`config.mk`:
```
export PLATFORM = ihp-sg13g2
export DESIGN_NAME = sign_monitor
export DESIGN_NICKNAME = d
export VERILOG_FILES = /design/src/rtl/sign_monitor.sv
export SDC_FILE = /design/constraint.sdc
export NUM_CORES = 1
export LEC_CHECK = 0
export ABC_AREA = 0
export BUFFER_PORTS_ARGS = -buffer_cell sg13g2_buf_4
export CAP_MARGIN = 40
export CELL_PAD_IN_SITES_DETAIL_PLACEMENT = 1
export CELL_PAD_IN_SITES_GLOBAL_PLACEMENT = 1
export CORE_MARGIN = 20
export CORE_UTILIZATION = 33
export CTS_BUF_LIST = sg13g2_buf_4 sg13g2_buf_8
export DETAILED_ROUTE_END_ITERATION = 10
export PLACE_DENSITY = 0.62
export SLEW_MARGIN = 20
export SYNTH_ARGS = -nofsm -noshare
export SYNTH_HDL_FRONTEND = slang
export SYNTH_SLANG_ARGS = --single-unit
```
`constraint.sdc`:
```
create_clock -name clk -period 3.1 [get_ports clk]
set_input_delay 0.155 -clock clk [delete_from_list [all_inputs] [get_ports clk]]
set_output_delay 0.155 -clock clk [all_outputs]
set_load 0.005 [all_outputs]
```
`src/rtl/sign_monitor.sv`:
```
// Sign-state monitor: tracks the sign of a qualified sample stream, its run
// length, direct sign flips, per-sign sample counts and a sticky exclusivity fault.
module sign_monitor #(
    parameter int RUN_W     = 8,
    parameter int RUN_LIMIT = 16
) (
    input  logic             clk,
    input  logic             rst_n,
    input  logic             valid_i,
    input  logic             positive_flag,
    input  logic             negative_flag,
    input  logic             clear_i,
    output logic [1:0]       state_o,
    output logic [RUN_W-1:0] run_len_o,
    output logic             sign_change_o,
    output logic             run_alarm_o,
    output logic             fault_o,
    output logic [15:0]      pos_count_o,
    output logic [15:0]      neg_count_o
);

    localparam logic [1:0]       ST_ZERO  = 2'd0;
    localparam logic [1:0]       ST_POS   = 2'd1;
    localparam logic [1:0]       ST_NEG   = 2'd2;
    localparam logic [1:0]       ST_FAULT = 2'd3;
    localparam logic [RUN_W-1:0] RUN_MAX  = '1;
    localparam logic [RUN_W-1:0] RUN_THR  = RUN_W'(RUN_LIMIT);

    logic [1:0]       state_q, state_d;
    logic [RUN_W-1:0] run_len_q, run_len_d;
    logic             sign_change_q, sign_change_d;
    logic             fault_q, fault_d;
    logic [15:0]      pos_cnt_q, pos_cnt_d;
    logic [15:0]      neg_cnt_q, neg_cnt_d;
    logic             ready_q, ready_d;

    logic [1:0] cls;
    logic       accept;

    // Flag pair maps straight onto the state encoding: {neg,pos} = 01 POS, 10 NEG, 00 ZERO, 11 FAULT.
    assign cls    = {negative_flag, positive_flag};
    // ready_q holds samples off on the edge that releases reset.
    assign accept = valid_i && ready_q && (state_q != ST_FAULT);

    always_ff @(posedge clk or negedge rst_n) begin
        if (!rst_n) begin
            state_q       <= ST_ZERO;
            run_len_q     <= '0;
            sign_change_q <= 1'b0;
            fault_q       <= 1'b0;
            pos_cnt_q     <= '0;
            neg_cnt_q     <= '0;
            ready_q       <= 1'b0;
        end else begin
            state_q       <= state_d;
            run_len_q     <= run_len_d;
            sign_change_q <= sign_change_d;
            fault_q       <= fault_d;
            pos_cnt_q     <= pos_cnt_d;
            neg_cnt_q     <= neg_cnt_d;
            ready_q       <= ready_d;
        end
    end

    // Next-state logic: a fresh run starts from 0, so the first sample after
    // reset or clear lands on run length 1 even when the class matches ZERO.
    always_comb begin
        state_d       = state_q;
        run_len_d     = run_len_q;
        sign_change_d = 1'b0;
        fault_d       = fault_q;
        pos_cnt_d     = pos_cnt_q;
        neg_cnt_d     = neg_cnt_q;
        ready_d       = 1'b1;

        if (clear_i) begin
            state_d   = ST_ZERO;
            run_len_d = '0;
            fault_d   = 1'b0;
            pos_cnt_d = '0;
            neg_cnt_d = '0;
        end else if (accept) begin
            if (cls == ST_FAULT) begin
                state_d   = ST_FAULT;
                fault_d   = 1'b1;
                run_len_d = '0;
            end else begin
                state_d       = cls;
                sign_change_d = ((state_q == ST_POS) && (cls == ST_NEG)) ||
                                ((state_q == ST_NEG) && (cls == ST_POS));
                if (cls == state_q) begin
                    run_len_d = (run_len_q == RUN_MAX) ? run_len_q : run_len_q + 1'b1;
                end else begin
                    run_len_d = RUN_W'(1);
                end
                if (cls == ST_POS) pos_cnt_d = pos_cnt_q + 16'd1;
                if (cls == ST_NEG) neg_cnt_d = neg_cnt_q + 16'd1;
            end
        end
    end

    always_comb begin
        state_o       = state_q;
        run_len_o     = run_len_q;
        sign_change_o = sign_change_q;
        fault_o       = fault_q;
        pos_count_o   = pos_cnt_q;
        neg_count_o   = neg_cnt_q;
        run_alarm_o   = ((state_q == ST_POS) || (state_q == ST_NEG)) && (run_len_q >= RUN_THR);
    end

endmodule

```
==> Implementation_results.wiki, run 1 <==
{| class="wikitable"
! Metric !! Value
|-
| Latest clock arrival within the worst-skew pair || 0.23 ns
|-
| Fraction of final layout cells sized beyond drive strength 1 || 20.9%
|-
| Initial Util || 34.4%
|-
| Compound-gate portion of the synthesized area || 6.17%
|-
| Leading cell type in the layout, fill and taps excluded || sg13g2_buf_4
|-
| Clock net sink count || 45
|-
| Length in cells of the worst reg-to-reg path || 6
|-
| Number of nets with antenna violations after detailed routing || 0
|-
| Worst slew pin tran || 0.567 ns
|-
| Grt peak-use layer || Metal2
|-
| Core region area || 14200 um^2
|-
| Leakage component of the power || 527 nW
|-
| Total iterations of the first detailed-routing run || 4
|-
| Maximum vdd drop || 2030 uV
|-
| Number of buffers and inverters on the critical path || 2
|-
| Vias/cell || 6.17
|-
| Worst Clk Skew || 0.00723 ns
|-
| Global route total overflow || 0
|-
| Most frequent cells in the layout || 59 x sg13g2_buf_4, 45 x sg13g2_dfrbpq_1, 39 x sg13g2_nor2_1
|-
| Die height || 162 um
|-
| Worst-path cell chain || nand2_1 -> buf_1 -> nand4_1 -> buf_1 -> nor4_1 -> mux2_1
|-
| Violation count after the first detailed-route iteration || 96
|-
| Area added between synthesis and finish || 16.9%
|-
| Critical path's most frequent cell || sg13g2_buf_1
|-
| Pins Over Slew Limit || 0
|-
| CTS Buffer Depth || 2
|-
| Global-route wire length before repair || 16000 um
|-
| Final period demand of the worst path || 1.56 ns
|-
| Cells after Synth || 293
|-
| Power density normalized to cell area || 191 nW/um^2
|-
| GRT Resource Usage Total || 5.30%
|-
| I/O Pins || 51
|-
| Number of antenna violations at the first check in global routing || 0
|-
| Multiplexer share of the synthesized area || 7.44%
|-
| Wire length the detailed router placed on Metal2 || 5310 um
|-
| Well-Tap Cells || 0
|-
| Final hold violation count || 0
|-
| Via Count || 2241
|-
| Share of synthesized area occupied by flip-flops and latches || 45.2%
|-
| Main combinational cell family by area after synthesis || simple AND/OR/NAND/NOR gates
|-
| Start of the worst register-to-register path || state_o[1]
|-
| Routed wire length on Metal4 || 47 um
|-
| Maximum cell stage delay along the critical path || 0.31 ns
|-
| Relative slew margins || 77.4%
|-
| Area of the mapped netlist || 4880 um^2
|-
| Kind of path behind the tightest hold check || primary input to asynchronous set/reset pin
|-
| Synthesized Nets || 299
|-
| Setup TNS || 0 ns
|-
| Final setup viols || 0
|-
| Setup repair after global routing missed its margin || no
|-
| Number of post-CTS setup repair buffers || 0
|-
| Die width || 162 um
|-
| Endpoint required time on the critical path || 3.21 ns
|-
| Number of global-route vias before repair || 2515
|-
| Die Footprint || 26100 um^2
|-
| Number of nets at the end of the flow || 368
|-
| N_diodes || 0
|-
| Metal2 Resource Use GR || 13.4%
|-
| Share of the clock period used by the worst path || 50.4%
|-
| Minimum hold slack || 0.109 ns
|-
| Average wire per cell in the routed design || 26.9 um
|-
| Reported max-cap violation count || 0
|-
| Path type of the worst setup path || flop to flop
|-
| Kind of launch point of the worst setup path || flop
|-
| Terminus of the critical flop-to-flop path || neg_count_o[6]
|-
| Arrival @ worst endpoint || 1.68 ns
|-
| Global-route track usage on Metal3 || 8.38%
|-
| Routed wire length on Metal3 || 4410 um
|-
| Max H-tree Level || 3
|-
| Synthesized area per cell || 16.6 um^2
|-
| Fmax || 0.641 GHz
|-
| Post-cts gate resize count || 0
|-
| Slowest cell on crit path || sg13g2_nand4_1
|-
| Synth warn || 1
|-
| Number of synthesized register bits || 45
|-
| Delay-heaviest family, CP || simple AND/OR/NAND/NOR gates
|-
| Post-synthesis xor/xnor area fraction || 2.08%
|-
| Number of port buffers || 50
|-
| Number of hold-repair buffers added at the cts stage || 0
|-
| Leading post-synthesis cells by cell area || sg13g2_dfrbpq_1 45%, sg13g2_mux2_1 7.4%, sg13g2_nor2_1 5.8%
|-
| Cell taking the most area after synthesis || sg13g2_dfrbpq_1
|-
| Total power of the final layout || 0.00109 W
|-
| Number of max-fanout violations in the final report || 0
|-
| Endpoint type of the worst setup path || flop
|-
| Worst reg2reg setup slack || 1.54 ns
|-
| Clk Tree Root Cell || sg13g2_buf_4
|-
| Post-synthesis simple-gate area fraction || 32.0%
|-
| Clock tree from TritonCTS || built
|-
| DRC violations left || 0
|-
| Result of the run || complete, no violations
|-
| HPWL after DPL || 7630 um
|-
| GPL Wtd Cong || 0.488
|-
| Number of placement rows || 31
|-
| Metal4 capacity usage during global routing || 0%
|-
| Number of buffers created by CTS || 9
|-
| Post-synth top area share || 45.2%
|-
| Detailed Route WL || 9760 um
|-
| Maximum number of pins on one net before global-route repair || 9
|-
| Final core utilization || 40.2%
|-
| Highest fanout seen on the critical path || 8
|-
| Number of distinct library cells after synthesis || 33
|-
| Clock transition time at the flip-flop clock pins of the worst setup and hold paths || 0.05 ns
|}
==> stage by stage <==
stage / worst slack, ns / std cells / instance area [um^2]
detailed placement: 1.54 / 351 / 5550
floorplan: 2.03 / 293 / 4880
CTS: 1.53 / 363 / 5700
global placement: 1.59 / 351 / 5550
finish: 1.54 / 363 / 5700
global route: 1.44 / 363 / 5700
==> final cells by class <==
type | instances | area (um^2)
clock buffer | 9 | 131
clock inverter | 3 | 16.3
fill | 989 | 8480
inverter | 18 | 98.0
multi-input combinational | 211 | 2330
sequential | 45 | 2200
tie | 1 | 7.26
timing repair buffer | 76 | 914
==> worst max-delay path by stage <==
stage          startpoint               to  slack, ns  cells after the start
6_report       state_o[1]   neg_count_o[6]       1.54                      6
5_1_grt        state_o[1]  neg_count_o[13]       1.44                      6
4_1_cts        state_o[1]   neg_count_o[6]       1.53                      6
3_5_place_dp      valid_i   neg_count_o[6]       1.54                      7
3_3_place_gp      valid_i   neg_count_o[6]       1.59                      7
2_1_floorplan  state_o[1]   pos_count_o[9]       2.03                      7
==> Yosys cell counts <==
| cell type | count |
|---|---|
| sg13g2_nand3b_1 | 1 |
| sg13g2_nand4_1 | 11 |
| sg13g2_buf_8 | 2 |
| sg13g2_a22oi_1 | 7 |
| sg13g2_xnor2_1 | 3 |
| sg13g2_tiehi | 1 |
| sg13g2_buf_2 | 1 |
| sg13g2_and4_1 | 3 |
| sg13g2_nor2b_2 | 2 |
| sg13g2_nand2b_1 | 1 |
| sg13g2_o21ai_1 | 6 |
| sg13g2_nor2_1 | 39 |
| sg13g2_a221oi_1 | 2 |
| sg13g2_or2_1 | 1 |
| sg13g2_a21oi_1 | 10 |
| sg13g2_buf_4 | 5 |
| sg13g2_mux2_1 | 20 |
| sg13g2_nor3_2 | 6 |
| sg13g2_nor4_2 | 9 |
| sg13g2_nand2_1 | 19 |
| sg13g2_nor3_1 | 8 |
| sg13g2_or3_1 | 12 |
| sg13g2_a21o_1 | 4 |
| sg13g2_and3_1 | 2 |
| sg13g2_xor2_1 | 4 |
| sg13g2_dfrbpq_1 | 45 |
| sg13g2_nand3_1 | 13 |
| sg13g2_inv_1 | 18 |
| sg13g2_nor2b_1 | 19 |
| sg13g2_and2_1 | 6 |
| sg13g2_buf_1 | 9 |
| sg13g2_buf_16 | 1 |
| sg13g2_nor4_1 | 3 |
==> per-layer routing <==
layer / vias to the layer above / part of all wire, %
Metal1: 1188 / -
Metal2: 1042 / 54
Metal3: 11 / 45
Metal4: 0 / 0.48
Metal5: - / 0
==> logic make-up (layout without fill, tap and decap cells) <==
family	Yosys count	after routing
AOI/OAI and AO/OA	29	29
xor gates and xnor gates	7	7
buffers and inverters	36	106
DFF	45	45
muxes	20	20
other	1	1
and+or+nand+nor	155	155
==> sequential cells by signal (all words and copies together), names as in the netlist <==
signal / count
sign_change_o: 1
state_o: 2
run_len_o: 8
neg_count_o: 16
fault_o: 1
ready_q: 1
pos_count_o: 16
==> worst register-to-register path, delay by kind of cell (launching register included) <==
family,cells,stage delay [ns]
AND/OR/NAND/NOR,3,0.61
buffers and inverters,2,0.39
flip-flops,1,0.25
multiplexers,1,0.20
==> power breakdown <==
group          switching (W)   total, W  internal [W]
clock network       0.000134   0.000244      0.000110
logic              0.0000317  0.0000517     0.0000199
registers         0.00000358   0.000790      0.000787
total               0.000169    0.00109      0.000916
Note: power is estimated with default switching activity, not from simulation.
==> run 2, diff against run 1 <==
clock period = 1.5 ns   (was 3.1 ns; I/O delays follow)
==> run 2 against run 1 <==
Largest power group unchanged. Worst hold slack worse by 0.070 ns. Die area unchanged. Sequential power rose by 110%. Non-clock buffer count is 7 higher. First-iteration DRC count shrank 5.2%. Utilization up 0.46 points. Critical path depth is the same. Highest routed layer unchanged. Design area grew 1.1%.
==> Implementation_results.wiki, run 2 (synthesized netlist as in run 1, its figures left out) <==
{| class="wikitable"
! Metric !! Value
|-
| Result of the run || complete, no violations
|-
| N_diodes || 0
|-
| Number of global-route vias before repair || 2372
|-
| Delay-heaviest family, CP || simple AND/OR/NAND/NOR gates
|-
| Total iterations of the first detailed-routing run || 4
|-
| Core region area || 14200 um^2
|-
| Global route total overflow || 0
|-
| Kind of path behind the tightest hold check || primary input to flop
|-
| Final setup viols || 0
|-
| Maximum number of pins on one net before global-route repair || 9
|-
| Number of nets at the end of the flow || 375
|-
| Clk Tree Root Cell || sg13g2_buf_4
|-
| Number of buffers created by CTS || 9
|-
| Fraction of final layout cells sized beyond drive strength 1 || 21.4%
|-
| Relative slew margins || 85.1%
|-
| Final hold violation count || 0
|-
| DRC violations left || 0
|-
| Post-route insts no fill || 370
|-
| Slowest cell on crit path || sg13g2_dfrbpq_1
|-
| Worst slew pin tran || 0.373 ns
|-
| GPL Wtd Cong || 0.488
|-
| Endpoint required time on the critical path || 1.61 ns
|-
| Total power of the final layout || 0.00225 W
|-
| Die height || 162 um
|-
| Minimum hold slack || 0.0391 ns
|-
| Most frequent cells in the layout || 59 x sg13g2_buf_4, 45 x sg13g2_dfrbpq_1, 39 x sg13g2_nor2_1
|-
| Clock transition time at the flip-flop clock pins of the worst setup and hold paths || 0.05 ns
|-
| Setup TNS || 0 ns
|-
| Placed cell count || 357
|-
| Number of buffers and inverters on the critical path || 2
|-
| Die width || 162 um
|-
| Critical path's most frequent cell || sg13g2_buf_1
|-
| Maximum vdd drop || 2850 uV
|-
| Fmax || 0.767 GHz
|-
| GRT Resource Usage Total || 5.20%
|-
| Setup repair after global routing missed its margin || no
|-
| Global-route wire length before repair || 15500 um
|-
| Violation count after the first detailed-route iteration || 91
|-
| Arrival @ worst endpoint || 1.41 ns
|-
| Worst Clk Skew || 0.00544 ns
|-
| Worst-path cell chain || nand2_1 -> nand4_1 -> buf_1 -> buf_1 -> or3_1 -> a21oi_1
|-
| Highest fanout seen on the critical path || 8
|-
| Worst reg2reg setup slack || 0.20 ns
|-
| Number of max-fanout violations in the final report || 0
|-
| Number of antenna violations at the first check in global routing || 0
|-
| Clock tree from TritonCTS || built
|-
| Reported max-cap violation count || 0
|-
| Area added between synthesis and finish || 18.2%
|-
| Latest clock arrival within the worst-skew pair || 0.23 ns
|-
| Endpoint type of the worst setup path || flop
|-
| Vias/cell || 6.01
|-
| Initial Util || 34.4%
|-
| Number of port buffers || 50
|-
| Power density normalized to cell area || 390 nW/um^2
|-
| Maximum cell stage delay along the critical path || 0.25 ns
|-
| Pins Over Slew Limit || 0
|-
| Via Count || 2222
|-
| Number of placement rows || 31
|-
| CTS Buffer Depth || 2
|-
| Share of the clock period used by the worst path || 87.0%
|-
| HPWL after DPL || 7480 um
|-
| Leakage component of the power || 521 nW
|-
| Final period demand of the worst path || 1.30 ns
|-
| Kind of launch point of the worst setup path || flop
|-
| Number of nets with antenna violations after detailed routing || 0
|-
| Clock net sink count || 45
|-
| Die Footprint || 26100 um^2
|-
| Leading cell type in the layout, fill and taps excluded || sg13g2_buf_4
|-
| Path type of the worst setup path || flop to flop
|-
| Well-Tap Cells || 0
|-
| Max H-tree Level || 3
|-
| Average wire per cell in the routed design || 26.0 um
|-
| Detailed Route WL || 9600 um
|-
| I/O Pins || 51
|}
## run 2: path summary, 6_finish.rpt
path,start,end,cells past startpoint
min,positive_flag,fault_o,3
min in group asynchronous,rst_n,pos_count_o[4],1
max,state_o[1],neg_count_o[8],6
max in group asynchronous,rst_n,fault_o,3
max reg2reg,state_o[1],neg_count_o[8],6
min reg2reg,fault_o,fault_o,2
## run 2: worst min-delay path: cells and delay by family
kind                   cells  cell delay (ns)
buffers and inverters      1             0.08
AO/OA/AOI/OAI              1             0.05
AND/OR/NAND/NOR            1             0.04
## run 2: stage by stage
step | setup WS, ns | utilization (%) | cell area (um^2)
2_1_floorplan | 0.433 | - | 4880
3_3_place_gp | 0.236 | 39.5 | 5600
3_5_place_dp | 0.205 | 39.5 | 5600
4_1_cts | 0.183 | 40.7 | 5760
5_1_grt | 0.0829 | 40.7 | 5760
6_report | 0.196 | 40.7 | 5760
## run 2: layout make-up
cell class | count | area [um^2]
fill | 1005 | 8410
multi-input combinational | 211 | 2330
sequential | 45 | 2200
timing repair buffer | 83 | 980
clock buffer | 9 | 131
inverter | 18 | 98.0
clock inverter | 3 | 16.3
tie | 1 | 7.26
## run 2: what timing repair did
action / CTS / global route
hold endpoints to repair: 3 / 0
hold buffers: 1 / 0
setup buffers: 0 / 0
gates resized for setup: 0 / 0
## run 2: metal layers
metal	track usage, %	routed length (um)
Metal5	0	0
Metal3	8.19	4310
Metal2	13.2	5250
Metal4	0	51
## run 2: report_power, final
group | switching, W | internal [W] | total [W]
Clock | 0.000278 | 0.000227 | 0.000505
Sequential | 0.00000762 | 0.00163 | 0.00163
Combinational | 0.0000655 | 0.0000445 | 0.000110
==> run 3, diff against run 2 <==
CORE_ASPECT_RATIO = 1.5   (was default)
CORE_MARGIN = 25   (was 20)
==> run 3 against run 2 <==
Clock skew decreased by 0.0030 ns. Critical path type unchanged. Via count is 0.86% higher. Global-route usage fell by 0.063 points. Register-to-register slack worse by 0.04 ns. Critical endpoint is now pos_count_o[8].
==> Implementation_results.wiki, run 3 (synthesized netlist as in run 1, its figures left out) <==
{| class="wikitable"
! Metric !! Value
|-
| Relative slew margins || 85.0%
|-
| Setup repair after global routing missed its margin || no
|-
| Kind of path behind the tightest hold check || primary input to flop
|-
| Clock tree from TritonCTS || built
|-
| Start of the worst register-to-register path || state_o[1]
|-
| Initial Util || 33.6%
|-
| Average wire per cell in the routed design || 27.9 um
|-
| Number of placement rows || 39
|-
| Kind of launch point of the worst setup path || flop
|-
| Total power of the final layout || 0.00251 W
|-
| Share of the clock period used by the worst path || 89.9%
|-
| Most frequent cells in the layout || 50 x sg13g2_buf_4, 45 x sg13g2_dfrbpq_1, 39 x sg13g2_nor2_1
|-
| Number of post-CTS setup repair buffers || 0
|-
| Die height || 199 um
|-
| Post-cts gate resize count || 0
|-
| Worst reg2reg setup slack || 0.15 ns
|-
| Start point of the worst min-delay path || clear_i
|-
| Length in cells of the worst reg-to-reg path || 6
|-
| Path type of the worst setup path || flop to flop
|-
| Number of max-fanout violations in the final report || 0
|-
| Latest clock arrival within the worst-skew pair || 0.18 ns
|-
| Maximum vdd drop || 2530 uV
|-
| Final core utilization || 40.5%
|-
| Leading cell type in the layout, fill and taps excluded || sg13g2_buf_4
|-
| Leakage component of the power || 534 nW
|-
| Global-route wire length before repair || 16700 um
|-
| Setup TNS || 0 ns
|-
| Max H-tree Level || 3
|-
| Final setup viols || 0
|-
| Violation count after the first detailed-route iteration || 108
|-
| Detailed Route WL || 10400 um
|-
| Number of buffers created by CTS || 9
|-
| Pins Over Slew Limit || 0
|-
| Number of port buffers || 50
|-
| Fraction of final layout cells sized beyond drive strength 1 || 21.1%
|-
| Arrival @ worst endpoint || 1.40 ns
|-
| Placed cell count || 362
|-
| Worst slew pin tran || 0.375 ns
|-
| Vias/cell || 5.99
|-
| Area added between synthesis and finish || 20.6%
|-
| I/O Pins || 51
|-
| Via Count || 2241
|-
| Terminus of the critical flop-to-flop path || pos_count_o[8]
|-
| Maximum number of pins on one net before global-route repair || 9
|-
| Well-Tap Cells || 0
|-
| GPL Wtd Cong || 0.508
|-
| Number of nets with antenna violations after detailed routing || 0
|-
| Total iterations of the first detailed-routing run || 4
|-
| Core region area || 14500 um^2
|-
| Slowest cell on crit path || sg13g2_nand4_1
|-
| Clk Tree Root Cell || sg13g2_buf_8
|-
| Number of antenna violations at the first check in global routing || 0
|-
| Die width || 149 um
|-
| CTS Buffer Depth || 2
|-
| Post-route insts no fill || 374
|-
| Number of global-route vias before repair || 2444
|-
| Global route total overflow || 0
|-
| Count of fill cells added during filler insertion || 1032
|-
| Power density normalized to cell area || 427 nW/um^2
|-
| Maximum cell stage delay along the critical path || 0.34 ns
|-
| Area of the multi-input gates || 2330 um^2
|-
| Final hold violation count || 0
|-
| Worst-path cell chain || nand2_1 -> nand4_1 -> buf_8 -> buf_1 -> or3_1 -> a21oi_1
|-
| Number of nets at the end of the flow || 379
|-
| Clock net sink count || 45
|-
| Final period demand of the worst path || 1.35 ns
|-
| Die Footprint || 29700 um^2
|-
| Fmax || 0.742 GHz
|-
| HPWL after DPL || 8290 um
|-
| Area occupied by registers || 2200 um^2
|-
| Hold Crit Endpoint || run_len_o[7]
|-
| GRT Resource Usage Total || 5.13%
|-
| N_diodes || 0
|-
| Number of hold-repair buffers added at the cts stage || 0
|-
| Reported max-cap violation count || 0
|-
| Clock transition time at the flip-flop clock pins of the worst setup and hold paths || 0.03 ns
|-
| Number of stages on the worst hold path || 2
|-
| Highest fanout seen on the critical path || 8
|-
| Endpoint type of the worst setup path || flop
|-
| Endpoint required time on the critical path || 1.55 ns
|-
| DRC violations left || 0
|-
| Result of the run || complete, no violations
|-
| Worst Clk Skew || 0.00248 ns
|}
-- run 3: cell types whose count changed in the layout (fill, tap and decap cells not counted) --
cell and change:
sg13g2_buf_4 -9, sg13g2_buf_8 +10, sg13g2_dlygate4sd3_1 -1, sg13g2_buf_1 +5, sg13g2_buf_2 -1
-- run 3: power breakdown --
group | total [W] | internal [W] | switching [W]
clock | 0.000761 | 0.000447 | 0.000314
combinational | 0.000111 | 0.0000427 | 0.0000679
sequential | 0.00164 | 0.00163 | 0.00000655
-- run 3: worst max-delay path by stage --
stage | end | start | cells past startpoint | slack, ns
floorplan | pos_count_o[9] | state_o[1] | 7 | 0.43
global placement | neg_count_o[15] | negative_flag | 7 | 0.15
global route | neg_count_o[15] | state_o[1] | 6 | 0.02
CTS | neg_count_o[15] | state_o[1] | 6 | 0.13
finish | pos_count_o[8] | state_o[1] | 6 | 0.15
detailed placement | neg_count_o[15] | state_o[1] | 6 | 0.14
-- run 3: cell type report --
type / instances / share of cell area [%]
Timing Repair Buffer: 87 / 17.2
Inverter: 18 / 1.67
Tie cell: 1 / 0.123
Multi-Input combinational cell: 211 / 39.6
Clock buffer: 9 / 3.61
Sequential cell: 45 / 37.5
Clock inverter: 3 / 0.278
-- run 3: critical path, delay by kind of cell, from the launching register on --
| family | cells | cell delay, ns |
|---|---|---|
| AO/OA/AOI/OAI | 1 | 0.07 |
| buffers and inverters | 2 | 0.31 |
| flip-flops | 1 | 0.24 |
| AND/OR/NAND/NOR | 3 | 0.62 |
-- run 3: per-layer routing --
layer / global-route usage [%] / wire, um / vias to the layer above
Metal3: 7.25 / 4050 / 16
Metal2: 14.1 / 6320 / 1011
Metal4: 0 / 56 / 0
Metal1: - / - / 1214
Metal5: 0 / 0 / -
-- run 3: metrics by stage --
step / setup slack [ns] / instance area (um^2) / hold WS, ns
3_3_place_gp: 0.152 / 5650 / 0.255
4_1_cts: 0.126 / 5880 / 0.0541
3_5_place_dp: 0.136 / 5650 / 0.250
2_1_floorplan: 0.433 / 4880 / 0.172
6_report: 0.152 / 5880 / 0.0683
5_1_grt: 0.0222 / 5880 / 0.0706
